### config.mk
export PLATFORM = ihp-sg13g2
export DESIGN_NAME = dpmem_stream_fifo_flat
export DESIGN_NICKNAME = d
export VERILOG_FILES = /design/src/rtl/dpmem_stream_fifo_if.sv /design/src/rtl/dpmem_stream_fifo.sv /design/src/flat_wrapper.sv
export SDC_FILE = /design/constraint.sdc
export NUM_CORES = 1
export LEC_CHECK = 0
export ABC_CLOCK_PERIOD_IN_PS = 3300
export BUFFER_PORTS_ARGS = -buffer_cell sg13g2_buf_2
export CAP_MARGIN = 20
export CORE_UTILIZATION = 56
export CTS_CLUSTER_SIZE = 6
export DETAILED_ROUTE_END_ITERATION = 10
export PLACE_DENSITY = 0.87
export RECOVER_POWER = 50
export SLEW_MARGIN = 10
export SYNTH_ARGS = -nofsm -noshare
export SYNTH_HDL_FRONTEND = slang
export SYNTH_SLANG_ARGS = --single-unit
### constraint.sdc
create_clock -name clk -period 3.3 [get_ports clk]
set_input_delay 0.33 -clock clk [delete_from_list [all_inputs] [get_ports clk]]
set_output_delay 0.33 -clock clk [all_outputs]
set_load 0.01 [all_outputs]
### src/rtl/dpmem_stream_fifo_if.sv
// Stream and dual-port memory signals for dpmem_stream_fifo.
// master = the FIFO controller; slave = the producer/consumer/memory side.
interface dpmem_stream_fifo_if #(
  parameter int addrW = 8,
  parameter int dataW = 16
);
  logic             in_valid;
  logic             in_ready;
  logic [dataW-1:0] in_data;
  logic             out_valid;
  logic             out_ready;
  logic [dataW-1:0] out_data;
  logic             EnA;
  logic             wEnA;
  logic [addrW-1:0] addrA;
  logic [dataW-1:0] dInA;
  logic             EnB;
  logic             wEnB;
  logic [addrW-1:0] addrB;
  logic [dataW-1:0] dOutB;
  logic             collision;

  modport master (
    input  in_valid, in_data, out_ready, dOutB, collision,
    output in_ready, out_valid, out_data, EnA, wEnA, addrA, dInA, EnB, wEnB, addrB
  );

  modport slave (
    output in_valid, in_data, out_ready, dOutB, collision,
    input  in_ready, out_valid, out_data, EnA, wEnA, addrA, dInA, EnB, wEnB, addrB
  );
endinterface

### src/rtl/dpmem_stream_fifo.sv
// Stream FIFO over a dual-port memory: pushes write port A, port B reads refill a
// 2-entry registered output buffer (push-to-out_valid latency 3 cycles).
module dpmem_stream_fifo #(
  parameter int addrW = 8,
  parameter int dataW = 16
) (
  input  logic                clk,
  input  logic                rst_n,
  dpmem_stream_fifo_if.master bus,
  output logic [addrW:0]      count,
  output logic                full,
  output logic                empty,
  output logic                err
);
  localparam logic [addrW:0] depth  = {1'b1, {addrW{1'b0}}};
  localparam logic [addrW:0] ptrOne = {{addrW{1'b0}}, 1'b1};

  logic [addrW:0]   wrPtr;
  logic [addrW:0]   rdPtr;
  logic [addrW:0]   cnt;
  logic             inflight;
  logic [1:0]       bufCnt;
  logic [dataW-1:0] buf0;
  logic [dataW-1:0] buf1;
  logic             errQ;
  logic             push;
  logic             pop;
  logic             issue;
  logic [1:0]       occAfterPop;

  assign full  = (cnt == depth);
  assign empty = (cnt == '0);
  assign count = cnt;
  assign err   = errQ;

  assign bus.in_ready = !full && rst_n;
  assign push         = bus.in_valid && bus.in_ready;
  assign pop          = bus.out_valid && bus.out_ready;

  // Words committed to the buffer once the pending read lands; at most 2 ever fit.
  assign occAfterPop = bufCnt + {1'b0, inflight} - {1'b0, pop};
  assign issue       = rst_n && !empty && (occAfterPop < 2'd2);

  assign bus.EnA   = push;
  assign bus.wEnA  = push;
  assign bus.addrA = wrPtr[addrW-1:0];
  assign bus.dInA  = push ? bus.in_data : '0;
  assign bus.EnB   = issue;
  assign bus.wEnB  = 1'b0;
  assign bus.addrB = rdPtr[addrW-1:0];

  assign bus.out_valid = (bufCnt != 2'd0);
  assign bus.out_data  = buf0;

  always_ff @(posedge clk or negedge rst_n) begin
    if (!rst_n) begin
      wrPtr    <= '0;
      rdPtr    <= '0;
      cnt      <= '0;
      inflight <= 1'b0;
      errQ     <= 1'b0;
    end else begin
      if (push)
        wrPtr <= wrPtr + ptrOne;
      if (issue)
        rdPtr <= rdPtr + ptrOne;
      if (push && !issue)
        cnt <= cnt + ptrOne;
      else if (issue && !push)
        cnt <= cnt - ptrOne;
      inflight <= issue;
      // Same-address access cannot happen by construction, so any report is fatal.
      if (bus.collision)
        errQ <= 1'b1;
    end
  end

  always_ff @(posedge clk or negedge rst_n) begin
    if (!rst_n) begin
      bufCnt <= 2'd0;
      buf0   <= '0;
      buf1   <= '0;
    end else begin
      case ({inflight, pop})
        2'b11: begin
          if (bufCnt == 2'd2) begin
            buf0 <= buf1;
            buf1 <= bus.dOutB;
          end else begin
            buf0 <= bus.dOutB;
          end
        end
        2'b10: begin
          if (bufCnt == 2'd0)
            buf0 <= bus.dOutB;
          else
            buf1 <= bus.dOutB;
          bufCnt <= bufCnt + 2'd1;
        end
        2'b01: begin
          buf0   <= buf1;
          bufCnt <= bufCnt - 2'd1;
        end
        default: begin
        end
      endcase
    end
  end
endmodule

### src/flat_wrapper.sv
// flat-port wrapper written by rule: the top's interface ports become plain ports
module dpmem_stream_fifo_flat 
#(
  parameter int addrW = 8,
  parameter int dataW = 16
)
  (clk, rst_n, count, full, empty, err, bus_in_valid, bus_in_data, bus_out_ready, bus_dOutB, bus_collision, bus_in_ready, bus_out_valid, bus_out_data, bus_EnA, bus_wEnA, bus_addrA, bus_dInA, bus_EnB, bus_wEnB, bus_addrB);
  dpmem_stream_fifo_if #(.addrW(addrW), .dataW(dataW)) bus_i ();
  input  logic clk;
  input  logic rst_n;
  output logic [addrW:0] count;
  output logic full;
  output logic empty;
  output logic err;
  input wire logic [$bits(bus_i.in_valid)-1:0] bus_in_valid;
  input wire logic [$bits(bus_i.in_data)-1:0] bus_in_data;
  input wire logic [$bits(bus_i.out_ready)-1:0] bus_out_ready;
  input wire logic [$bits(bus_i.dOutB)-1:0] bus_dOutB;
  input wire logic [$bits(bus_i.collision)-1:0] bus_collision;
  output wire logic [$bits(bus_i.in_ready)-1:0] bus_in_ready;
  output wire logic [$bits(bus_i.out_valid)-1:0] bus_out_valid;
  output wire logic [$bits(bus_i.out_data)-1:0] bus_out_data;
  output wire logic [$bits(bus_i.EnA)-1:0] bus_EnA;
  output wire logic [$bits(bus_i.wEnA)-1:0] bus_wEnA;
  output wire logic [$bits(bus_i.addrA)-1:0] bus_addrA;
  output wire logic [$bits(bus_i.dInA)-1:0] bus_dInA;
  output wire logic [$bits(bus_i.EnB)-1:0] bus_EnB;
  output wire logic [$bits(bus_i.wEnB)-1:0] bus_wEnB;
  output wire logic [$bits(bus_i.addrB)-1:0] bus_addrB;
  assign bus_i.in_valid = bus_in_valid;
  assign bus_i.in_data = bus_in_data;
  assign bus_i.out_ready = bus_out_ready;
  assign bus_i.dOutB = bus_dOutB;
  assign bus_i.collision = bus_collision;
  assign bus_in_ready = bus_i.in_ready;
  assign bus_out_valid = bus_i.out_valid;
  assign bus_out_data = bus_i.out_data;
  assign bus_EnA = bus_i.EnA;
  assign bus_wEnA = bus_i.wEnA;
  assign bus_addrA = bus_i.addrA;
  assign bus_dInA = bus_i.dInA;
  assign bus_EnB = bus_i.EnB;
  assign bus_wEnB = bus_i.wEnB;
  assign bus_addrB = bus_i.addrB;
  dpmem_stream_fifo #(.addrW(addrW), .dataW(dataW)) u_core (.clk(clk), .rst_n(rst_n), .bus(bus_i), .count(count), .full(full), .empty(empty), .err(err));
endmodule
==> results of run 1 <==
[per-stage QoR]
step                instances  setup slack (ns)
global placement          357              1.61
finish                    377              1.14
floorplan                 248              1.94
CTS                       377              1.16
global route              377             0.997
detailed placement        357              1.51
[state kept, by name, summed over array words and instances (netlist names)]
name,cells
u_core.err,1
u_core.wrPtr,8
u_core.bufCnt,2
u_core.count,9
u_core.rdPtr,8
u_core.buf1,16
u_core.bus.out_data,16
u_core.inflight,1
[report_power, final]
part / internal (mW) / switching [mW]
Combinational: 0.430 / 0.365
Sequential: 1.47 / 0.166
Clock: 0.367 / 0.197
[cell usage after synthesis, drive strengths merged]
cell type / number
nand3b: 1
nor3: 4
nor4: 7
or4: 1
xor2: 6
nand2b: 1
dfrbpq: 61
tielo: 1
nor2b: 4
o21ai: 2
and3: 5
xnor2: 18
a22oi: 2
nor2: 6
a221oi: 3
nand4: 3
nand2: 12
nand3: 6
a21oi: 11
and4: 2
or2: 2
and2: 19
mux2: 51
inv: 7
buf: 13
[per-layer routing]
layer,GRT usage (%),routed length (microns)
Metal5,0,0
Metal4,0,237
Metal3,13.6,4690
Metal2,20.6,5230
[worst paths after layout]
check                                                 endpoint  slack, ns  depth (start not counted)
setup / recovery                                   bus_dInA[6]       1.14                          8
hold / removal                          u_core.err$_DFFE_PN0P_       0.18                          2
setup reg to reg           u_core.bus.out_data[10]$_DFFE_PN0P_       1.75                          7
hold reg to reg                    u_core.rdPtr[7]$_DFFE_PN0P_       0.28                          1
max in group asynchronous  u_core.bus.out_data[11]$_DFFE_PN0P_       2.11                          5
min in group asynchronous          u_core.wrPtr[0]$_DFFE_PN0P_       0.40                          2
[cell type report]
cell class,count,area (sq um)
repair buffers,122,998
tie cells,1,7.26
multi-input cells,166,2210
clock inverters,3,16.3
flip-flops and latches,61,2990
clock buffers,17,392
fillers,409,2610
inverters,7,38.1
[kinds of logic after synthesis]
kind of cell,after synthesis,share of synthesized area (%)
AO/OA/AOI/OAI,18,3.49
XOR/XNOR,24,6.45
buffers and inverters,20,3.73
flip-flops,61,55.3
multiplexers,51,17.1
other,1,0.134
AND/OR/NAND/NOR,73,13.8
[critical path, cell delays in order, from the launching register on]
cell and delay (ns):
sg13g2_dfrbpq_1 0.23, sg13g2_nor4_2 0.31, sg13g2_and3_1 0.26, sg13g2_nor2_1 0.09, sg13g2_buf_1 0.13, sg13g2_buf_1 0.14, sg13g2_buf_1 0.15, sg13g2_and2_1 0.10
sg13g2_buf_2 0.08
==> results.txt, run 1 <==
----------------------------------------------------
[Placed design]
  HPWL after detailed placement ... 8.33 mm
  I/O Buffers ... 101
  Placed standard-cell area ... 6310 sq um
  Weighted congestion at the end of routability-driven global placement ... between 0.6 and 0.7

[Die]
  Placeable Area ... 9250 sq um
  Die area ... 17700 sq um
  Number of tap instances ... 0
  Die W ... 133 microns
  Chip height ... 133 microns
  Site row count ... 25
  Top-level I/O count ... 103
  Initial Utilization ... 58.4%

[Detailed routing]
  Post-route antenna net violation count ... 0
  Post-Route WL ... between 10 and 15 mm
  Final routed DRC violation total ... 0
  Average wire per standard cell ... 26.9 microns
  First-pass iteration count of the detailed router ... 4
  DRC violation total after the first TritonRoute iteration ... 113
  Vias per std cell ... 5.92
  Total number of vias ... 2232

[Critical path]
  Biggest fanout along the worst timing path ... 8
  Crit path capture type ... primary output
  CP Launch Point ... u_core.count[5]$_DFFE_PN0P_
  Startpoint kind of the worst setup timing path ... flop
  Arrival time of the worst setup path ... 1.83 ns
  Source of the worst register-to-register timing path ... u_core.inflight$_DFF_PN0_
  Worst Path Class, Setup ... reg -> out
  Worst EP required ... 2.97 ns

[Yosys]
  Number of instances in the synthesized netlist ... around 250
  Number of warnings issued by yosys ... 1
  Cell type contributing the most total cell area after synthesis ... sg13g2_dfrbpq_1
  Number of distinct standard cells referenced by the synthesized netlist ... 34
  Post-Synthesis Net Count ... 285
  Leading cell types by total area after synthesis ... sg13g2_dfrbpq_1 (55%), sg13g2_mux2_1 (17%), sg13g2_xnor2_1 (4.8%)
  Share of synthesized area occupied by flip-flops and latches ... 55.3%
  Average cell area after synthesis ... around 22 sq um
  Netlist area before placement ... 5400 sq um
  Share of Yosys cell area claimed by the top area cell type ... 55.3%
  Post-synthesis register bit count ... 61

[Global route]
  Maximum number of pins on one net before global-route repair ... 17
  First-pass GRT wire length ... about 16 mm
  Vias in the first global route ... between 2000 and 2500
  Gr usage total ... under 10%
  GRT Residual Overflow ... 0
  Antenna violations before repair ... 0

[Clock network]
  Clock-pin transition on the worst setup and hold timing paths ... roughly 0.030 ns
  CTS buffer count ... 17
  Post-CTS Hold Fix Bufs ... 0
  Cell at the root of the clock tree ... sg13g2_buf_4
  TritonCTS clock tree ... built
  CTS H-tree depth ... 4
  Number of clock sinks ... 61
  Post-CTS Setup Inserts ... 0
  Maximum buffer depth of the clock tree ... 2
  Clk Latency, worst-skew pair ... 0.33 ns
  Resized Gates After CTS ... 0

[Layout]
  Post-route standard cell area excluding fillers ... 6650 sq um
  Commonest non-fill, non-tap cell in the layout ... sg13g2_buf_2
  Synth-to-Final Area Change ... 23.0%
  Number of nets at the end of the flow ... 413
  Leading cell types in the layout, fill and taps excluded ... sg13g2_buf_2 (62), sg13g2_dfrbpq_1 (61), sg13g2_buf_1 (60)
  Antenna Cells ... 0
  Final standard cell utilization of the core ... 71.8%
  Fraction of layout instances using a drive strength above 1 ... 23.3%

[Min path]
  Tightest Hold Check Type ... in -> reg
  Origin of the worst min-delay path ... bus_collision

[Timing]
  Max Slew Vio Count ... 0
  Sum Neg Setup Slack ... 0 ns
  Final setup skew ... roughly 0.0069 ns
  Number of setup violations in the final report ... 0
  Fmax ... 0.463 GHz
  Hold Violations, Final ... 0
  Final Cycle Share ... 65.4%
  Fin crit period ... 2.16 ns
  Worst Max-Slew Pin Slew ... between 0.6 and 0.7 ns
  Slew HR ... 76.0%
  Pins over their fanout limit ... 1
  Fin Hold WS ... 0.179 ns
  Setup repair after global routing missed its margin ... no

[Power and ir drop]
  Final Total Pwr ... 3.00 mW
  Power per standard cell area ... 451 nW/um^2
  Max rail drop VDD ... 4.52 mV
  Static leakage ... ~210 nW

[Outcome]
  Failing checks ... max-fanout violations
  Outcome ... complete, but fails checks

[Job]
  Max cap viols ... 0

----------------------------------------------------
Note: power is estimated with default switching activity, not from simulation.
==> run 2, diff against run 1 <==
Settings changed: ABC_CLOCK_PERIOD_IN_PS 3300 to 1900, CORE_UTILIZATION 56 to 47, PLACE_DENSITY 0.87 to 0.78.
Clock period 3.3 ns to 1.9 ns, I/O delays scaled along.
==> results.txt, run 2 (synthesis results as in run 1) <==
----------------------------------------------------
[Detailed routing]
  Post-route antenna net violation count ... 0 (unchanged)
  Post-Route WL ... 10.1 mm (was 10.2 mm)
  Average wire per standard cell ... 26.5 microns (was 26.9 microns)
  First-pass iteration count of the detailed router ... 4 (unchanged)
  DRC violation total after the first TritonRoute iteration ... 163 (was 113)
  Final routed DRC violation total ... 0 (unchanged)
  Vias per std cell ... 5.76 (was 5.92)
  Total number of vias ... 2207 (was 2232)

[Placed design]
  Weighted congestion at the end of routability-driven global placement ... 0.614 (was 0.601)
  Placed standard-cell area ... 6320 sq um (was 6310 sq um)
  HPWL after detailed placement ... 8.07 mm (was 8.33 mm)
  I/O Buffers ... 101 (unchanged)

[Clock network]
  TritonCTS clock tree ... built (unchanged)
  Cell at the root of the clock tree ... sg13g2_buf_4 (unchanged)
  CTS buffer count ... 17 (unchanged)
  CTS H-tree depth ... 4 (unchanged)
  Clock-pin transition on the worst setup and hold timing paths ... 0.03 ns (about the same)
  Clk Latency, worst-skew pair ... 0.33 ns (about the same)
  Number of clock sinks ... 61 (unchanged)
  Maximum buffer depth of the clock tree ... 2 (unchanged)

[Outcome]
  Failing checks ... max-fanout violations (unchanged)
  Outcome ... complete, but fails checks (unchanged)

[Min path]
  Tightest Hold Check Type ... in -> reg (unchanged)

[Layout]
  Antenna Cells ... 0 (unchanged)
  Leading cell types in the layout, fill and taps excluded ... sg13g2_buf_1 (68), sg13g2_dfrbpq_1 (61), sg13g2_buf_2 (60) (was sg13g2_buf_2 (62), sg13g2_dfrbpq_1 (61), sg13g2_buf_1 (60))
  Post-route standard cell area excluding fillers ... 6690 sq um (was 6650 sq um)
  Filler cell count ... 559 (was 409)
  Number of nets at the end of the flow ... 419 (was 413)
  Final standard cell utilization of the core ... 61.5% (was 71.8%)
  Fraction of layout instances using a drive strength above 1 ... 22.5% (was 23.3%)
  Synth-to-Final Area Change ... 23.7% (was 23.0%)
  Commonest non-fill, non-tap cell in the layout ... sg13g2_buf_1 (was sg13g2_buf_2)

[Timing]
  Pins over their fanout limit ... 1 (unchanged)
  Setup repair after global routing missed its margin ... no (unchanged)
  Max Slew Vio Count ... 0 (unchanged)
  Sum Neg Setup Slack ... 0 ns (unchanged)
  Slew HR ... 78.4% (was 76.0%)
  Fin crit period ... 1.70 ns
  Hold Violations, Final ... 0 (unchanged)
  Number of setup violations in the final report ... 0 (unchanged)
  Worst Max-Slew Pin Slew ... 0.541 ns (was 0.602 ns)
  Final Cycle Share ... 89.7%
  Fmax ... around 0.59 GHz
  Final setup skew ... 0.00379 ns (was 0.00688 ns)

[Global route]
  Antenna violations before repair ... 0 (unchanged)
  GRT Residual Overflow ... 0 (unchanged)
  Vias in the first global route ... 2413 (was 2364)
  Maximum number of pins on one net before global-route repair ... 17 (unchanged)
  Metal3 GRT Util ... 12.4% (was 13.6%)
  Most used routing layer ... Metal2 (unchanged)
  First-pass GRT wire length ... 15.8 mm (was 16.1 mm)
  Grt Metal2 use ... 16.5% (was 20.6%)
  GR Util Metal4 ... 0% (unchanged)
  Gr usage total ... 7.14% (was 8.33%)

[Die]
  Initial Utilization ... 49.7% (was 58.4%)
  Top-level I/O count ... 103 (unchanged)
  Placeable Area ... 10900 sq um (was 9250 sq um)
  Chip height ... 142 microns (was 133 microns)
  Die area ... 20200 sq um (was 17700 sq um)
  Die W ... 142 microns (was 133 microns)
  Number of tap instances ... 0 (unchanged)
  Site row count ... 27 (was 25)

[Critical path]
  Startpoint kind of the worst setup timing path ... flop (unchanged)
  Biggest fanout along the worst timing path ... 8 (unchanged)
  Worst EP required ... 1.71 ns (was 2.97 ns)
  Arrival time of the worst setup path ... 1.51 ns (was 1.83 ns)
  Crit path capture type ... primary output (unchanged)
  Worst Path Class, Setup ... reg -> out (unchanged)

[Power and ir drop]
  Static leakage ... 307 nW (was 211 nW)
  Power per standard cell area ... 780 nW/um^2 (was 451 nW/um^2)
  Max rail drop VDD ... 6.20 mV (was 4.52 mV)

[Job]
  Max cap viols ... 0 (unchanged)

----------------------------------------------------
==> run 2: per-layer routing <==
metal,up-vias,wire length (microns)
Metal1,1181,-
Metal3,29,5200
Metal2,997,4840
Metal5,-,0
Metal4,0,101
==> run 2: cell type report <==
cell class | instances | area [sq um] | area share, %
clock buffer | 17 | 392 | 5.86
clock inverter | 3 | 16.3 | 0.244
inverter | 7 | 38.1 | 0.570
multi-input combinational | 166 | 2210 | 33.0
sequential | 61 | 2990 | 44.7
tie | 1 | 7.26 | 0.109
timing repair buffer | 128 | 1040 | 15.5
==> run 2: repair_timing <==
action,in CTS,in global routing
resized for setup,0,0
setup buffers,0,5
setup endpoints to repair,0,11
hold buffers,0,0
==> run 2: power by group <==
group | switching [mW] | internal [mW]
registers | 0.288 | 2.56
clock network | 0.351 | 0.638
logic | 0.626 | 0.754
==> run 2: worst max-delay path, stage by stage (launching register included) <==
cell and delay (ns):
sg13g2_dfrbpq_1 0.23, sg13g2_nor4_2 0.21, sg13g2_and3_1 0.25, sg13g2_nor2_1 0.15, sg13g2_buf_1 0.16, sg13g2_and2_1 0.10
sg13g2_buf_2 0.08
==> run 2: final timing paths <==
| kind | from | to | slack, ns | cells past startpoint |
|---|---|---|---|---|
| worst min register to register | u_core.rdPtr[7]$_DFFE_PN0P_ | u_core.rdPtr[7]$_DFFE_PN0P_ | 0.28 | 1 |
| worst max register to register | u_core.inflight$_DFF_PN0_ | u_core.rdPtr[7]$_DFFE_PN0P_ | 0.45 | 5 |
| worst max-delay path | u_core.count[4]$_DFFE_PN0P_ | bus_dInA[6] | 0.20 | 6 |
| max in group asynchronous | rst_n | u_core.buf1[8]$_DFFE_PN0P_ | 0.69 | 6 |
| min in group asynchronous | rst_n | u_core.rdPtr[1]$_DFFE_PN0P_ | 0.15 | 1 |
| worst min-delay path | bus_collision | u_core.err$_DFFE_PN0P_ | 0.04 | 2 |
==> run 2: through the flow <==
stage | cells | hold slack [ns] | power, mW | setup WS [ns]
6_report | 383 | 0.0385 | 5.21 | 0.196
5_1_grt | 383 | 0.0154 | 5.49 | 0.0548
4_1_cts | 378 | 0.0301 | 5.31 | 0.103
2_1_floorplan | 248 | 0.285 | 3.78 | 0.671
3_3_place_gp | 358 | 0.270 | 4.28 | 0.475
3_5_place_dp | 358 | 0.273 | 4.32 | 0.404
==> run 3, diff against run 2 <==
Settings changed: CTS_CLUSTER_SIZE 6 to not set, REMOVE_ABC_BUFFERS set to 1.
==> results.txt, run 3 (synthesis results as in run 1) <==
----------------------------------------------------
[Outcome]
  Outcome ... complete, but fails checks (unchanged)
  Failing checks ... max-fanout violations (unchanged)

[Critical path]
  Arrival time of the worst setup path ... 1.60 ns (was 1.51 ns)
  Worst EP required ... 1.71 ns (about the same)
  Crit path capture type ... primary output (unchanged)
  Crit-path leading delay family ... simple AND/OR/NAND/NOR gates (unchanged)
  Startpoint kind of the worst setup timing path ... flop (unchanged)
  Biggest fanout along the worst timing path ... 8 (unchanged)
  Cell breakdown of the critical path ... nor4_2 -> and3_1 -> nor2_1 -> buf_1 -> and2_1 -> buf_2 (unchanged)
  Total buffers and inverters traversed by the critical path ... 2 (unchanged)
  Worst Path Class, Setup ... reg -> out (unchanged)
  Delay contributed by the slowest stage of the critical path ... 0.29 ns (was 0.25 ns)
  Cell at the slowest stage of the critical path ... sg13g2_nor4_2 (was sg13g2_and3_1)

[Clock network]
  Resized Gates After CTS ... 0 (unchanged)
  Cell at the root of the clock tree ... sg13g2_buf_4 (unchanged)
  Maximum buffer depth of the clock tree ... 2 (unchanged)
  CTS buffer count ... 17 (unchanged)
  Clk Latency, worst-skew pair ... 0.33 ns (about the same)
  Clock-pin transition on the worst setup and hold timing paths ... 0.03 ns (about the same)
  TritonCTS clock tree ... built (unchanged)
  Number of clock sinks ... 61 (unchanged)
  CTS H-tree depth ... 4 (unchanged)

[Detailed routing]
  DRC violation total after the first TritonRoute iteration ... 93 (was 163)
  WL Metal3 ... 5.22 mm (was 5.20 mm)
  Sum of Metal4 wire segment lengths after detailed routing ... 45 microns (was 101 microns)
  Vias per std cell ... 5.75 (was 5.76)
  Average wire per standard cell ... 27.5 microns (was 26.5 microns)
  First-pass iteration count of the detailed router ... 4 (unchanged)
  Total number of vias ... 2195 (was 2207)
  Final routed DRC violation total ... 0 (unchanged)
  Post-Route WL ... 10.5 mm (was 10.1 mm)
  Length of routed wiring on Metal2 ... 5.23 mm (was 4.84 mm)
  Post-route antenna net violation count ... 0 (unchanged)

[Timing]
  Fin Hold WS ... 0.0600 ns (was 0.0385 ns)
  Slew HR ... 77.8% (was 78.4%)
  Max Slew Vio Count ... 0 (unchanged)
  Fmax ... 0.557 GHz (was 0.587 GHz)
  Fin crit period ... 1.79 ns (was 1.70 ns)
  Hold Violations, Final ... 0 (unchanged)
  Final Cycle Share ... 94.4% (was 89.7%)
  Pins over their fanout limit ... 1 (unchanged)
  Final setup skew ... 0.00412 ns (was 0.00379 ns)
  Number of setup violations in the final report ... 0 (unchanged)
  Worst Max-Slew Pin Slew ... 0.556 ns (was 0.541 ns)

[Global route]
  Vias in the first global route ... 2361 (was 2413)
  Antenna violations before repair ... 0 (unchanged)
  Gr usage total ... 7.17% (was 7.14%)
  First-pass GRT wire length ... 15.7 mm (was 15.8 mm)
  Maximum number of pins on one net before global-route repair ... 17 (unchanged)
  GRT Residual Overflow ... 0 (unchanged)

[Placed design]
  HPWL after detailed placement ... 8.42 mm (was 8.07 mm)
  Weighted congestion at the end of routability-driven global placement ... 0.624 (was 0.614)
  I/O Buffers ... 101 (unchanged)

[Power and ir drop]
  Static leakage ... 307 nW (about the same)
  Max rail drop VDD ... 5.31 mV (was 6.20 mV)
  Power per standard cell area ... 782 nW/um^2 (was 780 nW/um^2)
  Final Total Pwr ... 5.24 mW (was 5.21 mW)

[Min path]
  Tightest Hold Check Type ... in -> reg (unchanged)

[Die]
  Top-level I/O count ... 103 (unchanged)
  Initial Utilization ... 49.7% (unchanged)
  Number of tap instances ... 0 (unchanged)
  Die area ... 20200 sq um (unchanged)
  Die W ... 142 microns (unchanged)
  Site row count ... 27 (unchanged)
  Chip height ... 142 microns (unchanged)
  Placeable Area ... 10900 sq um (unchanged)

[Layout]
  Synth-to-Final Area Change ... 24.0% (was 23.7%)
  Leading cell types in the layout, fill and taps excluded ... sg13g2_buf_2 (68), sg13g2_dfrbpq_1 (61), sg13g2_buf_1 (58) (was sg13g2_buf_1 (68), sg13g2_dfrbpq_1 (61), sg13g2_buf_2 (60))
  Commonest non-fill, non-tap cell in the layout ... sg13g2_buf_2 (was sg13g2_buf_1)
  Fraction of layout instances using a drive strength above 1 ... 24.6% (was 22.5%)
  Antenna Cells ... 0 (unchanged)
  Number of nets at the end of the flow ... 418 (was 419)

[Job]
  Max cap viols ... 0 (unchanged)

----------------------------------------------------
run 3: changes by cell type in the layout (fill, tap and decap cells not counted):
| cell | change |
|---|---|
| sg13g2_buf_1 | -10 |
| sg13g2_buf_2 | +8 |
| sg13g2_dlygate4sd3_1 | +1 |
run 3: timing repair:
action	CTS	global route
endpoints found under the hold margin	0	1
setup buffers	0	3
setup endpoints to repair	0	16
hold buffers	0	1
run 3: path summary, 6_finish.rpt:
| check | startpoint | to | depth (start not counted) | slack [ns] |
|---|---|---|---|---|
| max in group asynchronous | rst_n | u_core.bus.out_data[10]$_DFFE_PN0P_ | 5 | 0.80 |
| min reg2reg | u_core.rdPtr[7]$_DFFE_PN0P_ | u_core.rdPtr[7]$_DFFE_PN0P_ | 1 | 0.28 |
| min | bus_dOutB[5] | u_core.buf1[5]$_DFFE_PN0P_ | 2 | 0.06 |
| max | u_core.count[3]$_DFFE_PN0P_ | bus_dInA[2] | 6 | 0.11 |
| max reg2reg | u_core.inflight$_DFF_PN0_ | u_core.rdPtr[7]$_DFFE_PN0P_ | 5 | 0.39 |
| min in group asynchronous | rst_n | u_core.buf1[11]$_DFFE_PN0P_ | 2 | 0.35 |
run 3: report_power, final:
part,total (mW),internal (mW),switching (mW)
sequential,2.85,2.56,0.291
combinational,1.40,0.768,0.630
clock,0.996,0.638,0.358
run 3: cell type report:
type	instances	area [sq um]
flip-flops and latches	61	2990
clock inverters	3	16.3
tie cells	1	7.26
clock buffers	17	392
repair buffers	127	1050
inverters	7	38.1
multi-input cells	166	2210
fillers	548	4170
run 3: per-stage QoR:
step / utilization, % / std cells / area (sq um) / setup WS [ns] / TNS (ns)
after floorplan: - / 235 / 5240 / 0.439 / 0
after global placement: 58.1 / 358 / 6320 / 0.433 / 0
after detailed placement: 58.1 / 358 / 6320 / 0.407 / 0
after CTS: 61.8 / 378 / 6720 / 0.0561 / 0
after global routing: 61.6 / 382 / 6700 / -0.0168 / -0.168
final: 61.6 / 382 / 6700 / 0.106 / 0
run 3: worst register-to-register path, stage by stage (launching register included):
cell and delay, ns:
sg13g2_dfrbpq_1 0.26, sg13g2_nor2b_2 0.18, sg13g2_a221oi_1 0.26, sg13g2_nor4_2 0.37
sg13g2_nand4_1 0.20, sg13g2_xnor2_1 0.12
run 3: routing by layer:
metal	part of all wire, %	GRT usage (%)
Metal2	50	16.6
Metal3	50	12.5
Metal4	0.43	0
Metal5	0	0
